$ cat src/rtl/fetch_unit.sv
// Instruction fetch stage: PC, sequential word fetches, and an in-order queue feeding typeDecode.
// Optional FETCH_ILLEGAL_CHECK_EN flags non-32-bit encodings on dec_illegal.
module fetch_unit #(
  parameter logic [31:0] RESET_PC = 32'h0000_0000,
  parameter int          DEPTH    = 2
) (
  input  logic        clk,
  input  logic        rst,
  output logic        imem_req,
  output logic [31:0] imem_addr,
  input  logic        imem_rvalid,
  input  logic [31:0] imem_rdata,
  input  logic        redirect,
  input  logic [31:0] redirect_pc,
  output logic        dec_valid,
  input  logic        dec_ready,
  output logic [31:0] dec_instr,
  output logic [6:0]  dec_opcode,
  output logic [31:0] dec_pc,
  output logic        dec_illegal
);

  localparam int          AW      = (DEPTH > 1) ? $clog2(DEPTH) : 1;
  localparam int          CW      = $clog2(DEPTH + 1);
  localparam logic [CW:0] DEPTH_C = (CW + 1)'(DEPTH);
  localparam logic [31:0] NOP     = 32'h0000_0013;

  logic [31:0]   pc_r;
  logic [31:0]   instr_q_r [DEPTH];
  logic [31:0]   pc_q_r    [DEPTH];
  logic [AW-1:0] head_r;
  logic [AW-1:0] tail_r;
  logic [CW-1:0] count_r;
  logic [CW-1:0] outstanding_r;
  logic [CW-1:0] discard_r;

  logic          issue_s;
  logic          resp_s;
  logic          drop_s;
  logic          push_s;
  logic          pop_s;
  logic [CW:0]   credit_s;
  logic [CW-1:0] live_s;
  logic [31:0]   resp_pc_s;

  // Credit-based issue plus response/dequeue qualification
  always_comb begin
    credit_s = {1'b0, count_r} + {1'b0, outstanding_r};
    if (rst && !redirect && (credit_s < DEPTH_C)) begin
      issue_s = 1'b1;
    end else begin
      issue_s = 1'b0;
    end
    resp_s = imem_rvalid && (outstanding_r != {CW{1'b0}});
    drop_s = resp_s && (redirect || (discard_r != {CW{1'b0}}));
    push_s = resp_s && !drop_s;
    pop_s  = (count_r != {CW{1'b0}}) && dec_ready;
    // Fetches since the last redirect are sequential, so the oldest live one sits live_s words behind pc_r
    live_s    = outstanding_r - discard_r;
    resp_pc_s = pc_r - 32'({live_s, 2'b00});
  end

  // PC, in-flight accounting and queue storage
  always_ff @(posedge clk or negedge rst) begin
    if (!rst) begin
      pc_r          <= RESET_PC;
      head_r        <= {AW{1'b0}};
      tail_r        <= {AW{1'b0}};
      count_r       <= {CW{1'b0}};
      outstanding_r <= {CW{1'b0}};
      discard_r     <= {CW{1'b0}};
      for (int i = 0; i < DEPTH; i++) begin
        instr_q_r[i] <= NOP;
        pc_q_r[i]    <= 32'h0000_0000;
      end
    end else begin
      outstanding_r <= outstanding_r + CW'(issue_s) - CW'(resp_s);
      if (redirect) begin
        pc_r      <= redirect_pc;
        head_r    <= {AW{1'b0}};
        tail_r    <= {AW{1'b0}};
        count_r   <= {CW{1'b0}};
        discard_r <= outstanding_r - CW'(resp_s);
      end else begin
        if (issue_s) begin
          pc_r <= pc_r + 32'd4;
        end
        if (resp_s && (discard_r != {CW{1'b0}})) begin
          discard_r <= discard_r - CW'(1'b1);
        end
        if (push_s) begin
          instr_q_r[tail_r] <= imem_rdata;
          pc_q_r[tail_r]    <= resp_pc_s;
          tail_r            <= tail_r + AW'(1'b1);
        end
        if (pop_s) begin
          head_r <= head_r + AW'(1'b1);
        end
        count_r <= count_r + CW'(push_s) - CW'(pop_s);
      end
    end
  end

  // Head presentation; an empty queue shows a NOP at address 0
  always_comb begin
    dec_valid = (count_r != {CW{1'b0}});
    if (dec_valid) begin
      dec_instr = instr_q_r[head_r];
      dec_pc    = pc_q_r[head_r];
    end else begin
      dec_instr = NOP;
      dec_pc    = 32'h0000_0000;
    end
    dec_opcode = dec_instr[6:0];
  end

  assign imem_req  = issue_s;
  assign imem_addr = pc_r;

`ifdef FETCH_ILLEGAL_CHECK_EN
  assign dec_illegal = dec_valid & (dec_instr[1:0] != 2'b11);
`else
  assign dec_illegal = 1'b0;
`endif

endmodule

$ cat config.mk
export PLATFORM = ihp-sg13g2
export DESIGN_NAME = fetch_unit
export DESIGN_NICKNAME = d
export VERILOG_FILES = /design/src/rtl/fetch_unit.sv
export SDC_FILE = /design/constraint.sdc
export NUM_CORES = 1
export LEC_CHECK = 0
export BUFFER_PORTS_ARGS = -buffer_cell sg13g2_buf_2
export CORE_MARGIN = 24
export CORE_UTILIZATION = 45
export CTS_CLUSTER_DIAMETER = 120
export DETAILED_ROUTE_END_ITERATION = 10
export GPL_TIMING_DRIVEN = 0
export HOLD_SLACK_MARGIN = 0.03
export PLACE_DENSITY = 0.71
export REMOVE_ABC_BUFFERS = 1
export SLEW_MARGIN = 20
export SYNTH_ARGS = -nofsm -noshare
export SYNTH_HDL_FRONTEND = slang
export SYNTH_SLANG_ARGS = --single-unit
$ cat constraint.sdc
create_clock -name clk -period 1.85 [get_ports clk]
set_input_delay 0 -clock clk [delete_from_list [all_inputs] [get_ports clk]]
set_output_delay 0 -clock clk [all_outputs]
set_load 0.05 [all_outputs]
$ cat ihp-sg13g2_excerpts/config.mk
# From ihp-sg13g2/config.mk (excerpt)
# The design's config.mk overrides what is set with ?=.
export DONT_USE_CELLS += \
sg13g2_lgcp_1 \
sg13g2_sighold \
sg13g2_slgcp_1 \
sg13g2_dfrbp_2
export CORE_MARGIN ?= 17.5
export PLACE_DENSITY ?= 0.65
export MIN_ROUTING_LAYER    ?= Metal2
export MAX_ROUTING_LAYER    ?= Metal5
$ cat ihp-sg13g2_excerpts/tech.lef
# From ihp-sg13g2/lef/sg13g2_tech.lef (excerpt)
LAYER Metal2
  TYPE ROUTING ;
  DIRECTION VERTICAL ;
  PITCH 0.48 ;
  WIDTH 0.20 ;
END Metal2
LAYER Metal3
  TYPE ROUTING ;
  DIRECTION HORIZONTAL ;
  PITCH 0.42 ;
  WIDTH 0.20 ;
END Metal3
LAYER Metal4
  TYPE ROUTING ;
  DIRECTION VERTICAL ;
  PITCH 0.48 ;
  WIDTH 0.20 ;
END Metal4
LAYER Metal5
  TYPE ROUTING ;
  DIRECTION HORIZONTAL ;
  PITCH 0.42 ;
  WIDTH 0.20 ;
END Metal5
# From ihp-sg13g2/lef/sg13g2_stdcell.lef (excerpt)
SITE CoreSite
  CLASS CORE ;
  SIZE 0.48 BY 3.78 ;
END CoreSite
$ cat ihp-sg13g2_excerpts/setRC.tcl
# From ihp-sg13g2/setRC.tcl (excerpt)
# kohm/um and pF/um, for estimates until the routed wires are extracted.
set_layer_rc -layer Metal2 -resistance 2.53519E-03 -capacitance 1.69121E-04
set_layer_rc -layer Metal3 -resistance 1.54329E-03 -capacitance 1.82832E-04
set_layer_rc -layer Metal4 -resistance 6.31424E-04 -capacitance 1.66454E-04
set_layer_rc -layer Metal5 -resistance 6.84051E-04 -capacitance 8.57431E-05
set_wire_rc -signal -resistance 2.07259E-03 -capacitance 1.73072E-04
set_wire_rc -clock -resistance 2.48603E-03 -capacitance 1.44812E-04
$ cat ihp-sg13g2_excerpts/cells.lib
/* Parts of the Liberty data used for synthesis and timing (excerpt, values as in the source).
   Cells: for some kinds of gate, the type with the most instances after synthesis. Some cells of
   the worst setup path after synthesis are included. Delay tables are given for some arcs of that
   path, cut to the rows and columns near its slews and loads. Where several tables fit an arc's
   edges, the slowest sets its delay; tables that set no delay on this path are left out. Everything
   else is left out. */
/* ihp-sg13g2/lib/sg13g2_stdcell_typ_1p20V_25C.lib */
library (sg13g2_stdcell_typ_1p20V_25C) {
  delay_model : table_lookup;
  capacitive_load_unit (1,pf);
  leakage_power_unit : "1pW";
  time_unit : "1ns";
  voltage_unit : "1V";
  nom_temperature : 25;
  nom_voltage : 1.2;
  operating_conditions (sg13g2_stdcell_typ_1p20V_25C) {
    process : 1;
    temperature : 25;
    voltage : 1.2;
  }
  lu_table_template (TIMING_DELAY_7x7ds1) {
    variable_1 : input_net_transition;
    variable_2 : total_output_net_capacitance;
  }
  cell (sg13g2_buf_8) {
    area : 23.5872;
    pin (X) {
      direction : "output";
      function : "A";
      timing () {
        related_pin : "A";
        timing_sense : positive_unate;
        timing_type : combinational;
        cell_fall (TIMING_DELAY_7x7ds1) {
          index_1 ("0.174, 0.3294");
          index_2 ("0.001, 0.1872");
          values ( \
            "0.124937, 0.193854", \
            "0.160674, 0.234479" \
          );
        }
      }
    }
    pin (A) {
      direction : "input";
      capacitance : 0.00856578;
    }
  }
  cell (sg13g2_dfrbpq_1) {
    area : 48.9888;
    cell_leakage_power : 510.516;
    pin (Q) {
      direction : "output";
      function : "IQ";
      timing () {
        related_pin : "CLK";
        timing_sense : non_unate;
        timing_type : rising_edge;
        cell_fall (TIMING_DELAY_7x7ds1) {
          index_1 ("0.0186, 0.0966");
          index_2 ("0.039, 0.0648");
          values ( \
            "0.243731, 0.300859", \
            "0.281603, 0.338701" \
          );
        }
      }
    }
    pin (CLK) {
      direction : "input";
      capacitance : 0.00276968;
    }
    pin (D) {
      direction : "input";
      capacitance : 0.00141962;
    }
    pin (RESET_B) {
      direction : "input";
      capacitance : 0.00508666;
    }
    ff (IQ,IQN) {
      clear : "RESET_B'";
      clocked_on : "CLK";
      next_state : "D";
    }
  }
  cell (sg13g2_mux2_1) {
    area : 18.144;
    cell_leakage_power : 246.339;
    pin (X) {
      direction : "output";
      function : "(!S*A0)+(S*A1)";
    }
    pin (A0) {
      direction : "input";
      capacitance : 0.00278055;
    }
    pin (A1) {
      direction : "input";
      capacitance : 0.00288461;
    }
    pin (S) {
      direction : "input";
      capacitance : 0.00505031;
    }
  }
  cell (sg13g2_mux2_2) {
    area : 19.9584;
    pin (X) {
      direction : "output";
      function : "(!S*A0)+(S*A1)";
      timing () {
        related_pin : "A0";
        timing_sense : positive_unate;
        timing_type : combinational;
        cell_rise (TIMING_DELAY_7x7ds1) {
          index_1 ("0.0186, 0.0966, 0.174");
          index_2 ("0.001, 0.0468, 0.078");
          values ( \
            "0.0900114, 0.167762, 0.211974", \
            "0.127689, 0.205887, 0.250026", \
            "0.155061, 0.234901, 0.279026" \
          );
        }
      }
    }
    pin (A0) {
      direction : "input";
      capacitance : 0.00277208;
    }
    pin (A1) {
      direction : "input";
      capacitance : 0.00287527;
    }
    pin (S) {
      direction : "input";
      capacitance : 0.00504218;
    }
  }
  cell (sg13g2_nand2_1) {
    area : 7.2576;
    cell_leakage_power : 81.2456;
    pin (Y) {
      direction : "output";
      function : "!(A*B)";
    }
    pin (A) {
      direction : "input";
      capacitance : 0.00288593;
    }
    pin (B) {
      direction : "input";
      capacitance : 0.00297812;
    }
  }
  cell (sg13g2_nand4_1) {
    area : 10.8864;
    pin (Y) {
      direction : "output";
      function : "!(A*B*C*D)";
      timing () {
        related_pin : "A";
        timing_sense : negative_unate;
        timing_type : combinational;
        cell_fall (TIMING_DELAY_7x7ds1) {
          index_1 ("0.0186, 0.0966, 0.174, 0.3294");
          index_2 ("0.001, 0.0234, 0.039");
          values ( \
            "0.0571422, 0.23621, 0.358715", \
            "0.0832838, 0.269501, 0.392465", \
            "0.101703, 0.302745, 0.426483", \
            "0.128065, 0.362824, 0.492718" \
          );
        }
      }
    }
    pin (A) {
      direction : "input";
      capacitance : 0.00287103;
    }
    pin (B) {
      direction : "input";
      capacitance : 0.00301034;
    }
    pin (C) {
      direction : "input";
      capacitance : 0.00302907;
    }
    pin (D) {
      direction : "input";
      capacitance : 0.00299934;
    }
  }
  cell (sg13g2_nor4_2) {
    area : 21.7728;
    pin (Y) {
      direction : "output";
      function : "!(A+B+C+D)";
      timing () {
        related_pin : "B";
        timing_sense : negative_unate;
        timing_type : combinational;
        cell_rise (TIMING_DELAY_7x7ds1) {
          index_1 ("0.0186, 0.0966");
          index_2 ("0.001, 0.0468, 0.078");
          values ( \
            "0.106402, 0.381209, 0.565723", \
            "0.131772, 0.407908, 0.592791" \
          );
        }
      }
    }
    pin (A) {
      direction : "input";
      capacitance : 0.00575888;
    }
    pin (B) {
      direction : "input";
      capacitance : 0.00571716;
    }
    pin (C) {
      direction : "input";
      capacitance : 0.00567206;
    }
    pin (D) {
      direction : "input";
      capacitance : 0.00553397;
    }
  }
  cell (sg13g2_or4_2) {
    area : 16.3296;
    pin (X) {
      direction : "output";
      function : "(A+B+C+D)";
      timing () {
        related_pin : "A";
        timing_sense : positive_unate;
        timing_type : combinational;
        cell_fall (TIMING_DELAY_7x7ds1) {
          index_1 ("0.0186, 0.0966");
          index_2 ("0.001, 0.0468");
          values ( \
            "0.231704, 0.337034", \
            "0.257882, 0.363022" \
          );
        }
      }
    }
    pin (A) {
      direction : "input";
      capacitance : 0.00256792;
    }
    pin (B) {
      direction : "input";
      capacitance : 0.00249513;
    }
    pin (C) {
      direction : "input";
      capacitance : 0.0024635;
    }
    pin (D) {
      direction : "input";
      capacitance : 0.00237806;
    }
  }
  cell (sg13g2_xor2_1) {
    area : 14.5152;
    pin (X) {
      direction : "output";
      function : "(A^B)";
      timing () {
        related_pin : "B";
        timing_sense : positive_unate;
        timing_type : combinational;
        when : "!A";
        cell_rise (TIMING_DELAY_7x7ds1) {
          index_1 ("0.0186, 0.0966, 0.174");
          index_2 ("0.001, 0.0234");
          values ( \
            "0.0748588, 0.203347", \
            "0.106176, 0.236836", \
            "0.127468, 0.258204" \
          );
        }
      }
    }
    pin (A) {
      direction : "input";
      capacitance : 0.00574527;
    }
    pin (B) {
      direction : "input";
      capacitance : 0.00513561;
    }
  }
}
Use of the excerpt's cells after synthesis
- cells by type (cell type ; number ; area (um2)):
    dfrbpq_1 ; 168 ; 8230.1
    nand2_1 ; 119 ; 863.7
    mux2_1 ; 112 ; 2032.1
    xor2_1 ; 17 ; 246.8
    nand4_1 ; 8 ; 87.1
    nor4_2 ; 4 ; 87.1
    mux2_2 ; 2 ; 39.9
    or4_2 ; 2 ; 32.7
    buf_8 ; 1 ; 23.6
    other types (26) ; 493 ; 4542.8
    total ; 926 ; 16185.8

Worst setup path after synthesis, arc by arc
Ideal clock, no wire load.
- path kind: register to register
- launch clock arrival: 0.0000 ns
- arcs (cell type ; timing arc ; edges ; slew at the input (ns) ; fanout ; load (pF) ; cell delay (ns) ; arrival at the output (ns)):
    dfrbpq_1 ; CLK to Q ; rise to fall ; 0.0000 ; 2 ; 0.0584 ; 0.2777 ; 0.2777
    buf_8 ; A to X ; fall to fall ; 0.1830 ; 9 ; 0.0279 ; 0.1370 ; 0.4147
    or4_2 ; A to X ; fall to fall ; 0.0326 ; 3 ; 0.0104 ; 0.2580 ; 0.6727
    nor4_2 ; B to Y ; fall to rise ; 0.0645 ; 4 ; 0.0119 ; 0.1868 ; 0.8595
    nand4_1 ; A to Y ; rise to fall ; 0.1681 ; 4 ; 0.0170 ; 0.2428 ; 1.1024
    nor3_1 ; C to Y ; fall to rise ; 0.2299 ; 1 ; 0.0052 ; 0.1484 ; 1.2508
    xor2_1 ; B to X ; rise to rise ; 0.1346 ; 2 ; 0.0056 ; 0.1436 ; 1.3944
    mux2_2 ; A0 to X ; rise to rise ; 0.0777 ; 1 ; 0.0014 ; 0.1193 ; 1.5137
- data arrival time: 1.5137 ns
- data required time: 1.7320 ns
- path slack: 0.2183 ns

==> summary.md <==
| Metric | Value |
|---|---|
| Hold Crit Class | input port to flop |
| Fraction of layout cells with a size suffix above 1 | 0.2120 |
| Ys flop type | dfrbpq_1 |
| DRT antenna net count | 0 |
| Ant diodes | 0 |
| Placed cells | 1124 |
| Share of power burned in registers | 0.499 |
| Post-synthesis average cell area | 17.48 um2 |
| Leakage | 1071 nW |
| TritonRoute pass-1 iters | 7 |
| Initial antenna violation count | 0 |
| P_int | 11.09 mW |
| Clock Skew | 11.09 ps |
| Min cycle time layout | 1750 ps |
| Final Cycle Share | 0.9457 |
| CP required | 2100 ps |
| Root Driver | buf_8 |
| Gate Count Post-Synth | 926 |
| Filler cells | 1785 |
| Post-synthesis sequential element count | 168 |
| Die width | 237.7 um |
| Peak VDD IR | 15150 uV |
| Setup violation total in the final timing report | 0 |
| Run status | finished, violations left |
| Row Count | 49 |
| Crit Path Class | flop to flop |
| Yosys top cell area share | 0.5085 |
| Combinational share of power | 0.246 |
| Via density | 6.056 |
| Yosys warning count | 1 |
| Type of origin of the critical path | flop |
| Wire per inst | 31.06 um |
| Largest family of logic cells by synthesized area | simple AND/OR/NAND/NOR gates |
| Via count | 7600 |
| Detailed-route DRC error count | 0 |
| # Max-Cap Violations | 0 |
| Total length of routed Metal4 wires | 810 um |
| Die area | 56480 um2 |
| Maximum root-to-sink buffer count | 3 |
| Hold Vio Cnt, Final | 0 |
| Metal3 WL post-DR | 18070 um |
| Unique masters post-synth | 35 |
| CTS sink cnt | 168 |
| GRT Residual Overflow | 0 |
| Worst-Margin Slew | 471.6 ps |
| Critical path endpoint category | flop |
| Worst-path clk slew | 30 ps |
| Simple-Gate Fraction of Synth Area | 0.1888 |
| Fin util | 0.5880 |
| I/O Pins | 175 |
| Synth area leader | dfrbpq_1 |
| Total GRT Usage | 0.08982 |
| Max layer used | Metal5 |
| Synthesized area | 16190 um2 |
| F_max | 0.5716 GHz |
| Nets@finish | 1318 |
| IO Port Bufs | 173 |
| Clock Latency Late Sink | 370 ps |
| Count leader, synth | dfrbpq_1 |
| Mux cell area share after synthesis | 0.1280 |
| Violated checks | fanout limit |
| Clock power share | 0.255 |
| Metal2 Routed Length | 20080 um |
| Starting Density | 0.4609 |
| Pwr dens | 723.2 nW/um2 |
| Pins over their fanout limit | 1 |
| Htree depth | 5 |
| CP max FO | 8 |
| First-pass GRT wire length | 58890 um |
| Gpl congestion | 0.5529 |
| Fin cells | 1255 |
| Crit path DAT | 2000 ps |
| Die H | 237.7 um |
| CTS Buf Count | 49 |
| Sequential share of the synthesized area | 0.5085 |
| Area contributors post-synth | dfrbpq_1 (51%), mux2_1 (13%), nand2_1 (5.3%) |
| Sw power | 3.842 mW |
| Area grow syn2layout | 27.58% |
| Fin worst setup slack | 100.4 ps |
| CTS tree | built |
| Tap cells | 0 |
| Post-detail-place hpwl | 29550 um |
| Design area | 20650 um2 |
| Core Region | 35120 um2 |
| Slew HR | 0.8119 |
| Max Slew Vio Count | 0 |
| Place WS | -682.0 ps |
| Detailed-route wire length | 38990 um |
| Detailed Route Iter0 Violations | 479 |
| Post-synthesis compound-gate area fraction | 0.08808 |
| Pin count of the biggest net entering global routing | 17 |
| Area after DPL | 17850 um2 |
| Synth top cells by count | dfrbpq_1 (168), nand2_1 (119), mux2_1 (112), nand2b_1 (77), a21oi_1 (76) |
| Number of global-route vias before repair | 8060 |
| Net Sw Frac | 0.2573 |
| XOR/XNOR Fraction of Synth Area | 0.03049 |
[worst max-delay path: stages, from the launching register on]
cell and delay (ps):
dfrbpq_1 250, or4_2 300, nor4_2 250, nand4_1 340
nor3_1 180, xor2_1 180, mux2_2 140
[state kept, by name (all words and copies together) (netlist names)]
name	count
instr_q_r	64
imem_addr	32
discard_r	2
head_r	1
tail_r	1
outstanding_r	2
count_r	2
pc_q_r	64
[repair_timing]
action	4_1_cts	5_1_grt
pin swaps	4	2
hold endpoints to repair	103	0
hold buffers	66	0
setup buffers	7	5
setup endpoints to repair	154	96
gates resized for setup	15	17
[per-layer routing]
layer / GRT usage / up-vias
Metal4: 0 / 5
Metal5: 0 / -
Metal3: 0.1492 / 142
Metal1: - / 3915
Metal2: 0.2168 / 3538
[cell type report]
type	count	area [um2]	area share
Sequential cell	168	8230	0.3986
Multi-Input combinational cell	641	7076	0.3427
Timing Repair Buffer	372	3701	0.1792
Clock buffer	49	1504	0.07284
Inverter	16	87.09	0.004218
Clock inverter	8	43.55	0.002109
Tie cell	1	7.258	0.0003515
[worst paths after layout]
kind                            endpoint          from  cells after the start  slack (ps)
max                           pc_q_r[29]  imem_addr[8]                      6         100
min                        imem_addr[24]      redirect                      5         120
max in group asynchronous  instr_q_r[14]           rst                      6         880
min reg2reg                   pc_q_r[41]    pc_q_r[41]                      2         280
max reg2reg                   pc_q_r[29]  imem_addr[8]                      6         100
min in group asynchronous     pc_q_r[61]           rst                      3         190
[per-stage QoR]
| step | hold slack, ps | total power [mW] | setup TNS, ps |
|---|---|---|---|
| after floorplan | 55.85 | 9.900 | -151630 |
| after CTS | 94.09 | 14.94 | 0 |
| after global routing | 116.9 | 15.60 | -1.451 |
| after detailed placement | 157.4 | 10.98 | -52160 |
| after global placement | 151.5 | 11.02 | -551170 |
| final | 122.7 | 14.93 | 0 |
[logic make-up (layout without fill, tap and decap cells)]
kind of cell,after synthesis,after routing
and+or+nand+nor,342,342
DFF,168,168
AOI/OAI and AO/OA,151,151
buffers and inverters,116,445
muxes,114,114
xor gates and xnor gates,34,34
other,1,1
[power groups by stage]
stage / Sequential [mW] / Combinational, mW / Clock [mW]
floorplan: 7.54 / 2.36 / 0
global placement: 7.60 / 3.42 / 0
detailed placement: 7.46 / 3.52 / 0
CTS: 7.42 / 3.66 / 3.85
global route: 7.57 / 4.01 / 4.02
finish: 7.45 / 3.67 / 3.81
[layout by cell type, fill, tap and decap left out, drive strengths merged, types with 6 or more instances in the layout]
master / instances
and2: 8
dlygate4sd3: 66
xor2: 17
and3: 9
dfrbpq: 168
nor3: 18
xnor2: 17
nor4: 22
nand2: 119
nand3: 14
buf: 355
nand2b: 77
or2: 11
nand3b: 6
o21ai: 56
nand4: 8
inv: 24
a21oi: 76
a22oi: 11
nor2b: 18
mux2: 114
nor2: 23
Note: power is estimated with default switching activity, not from simulation.
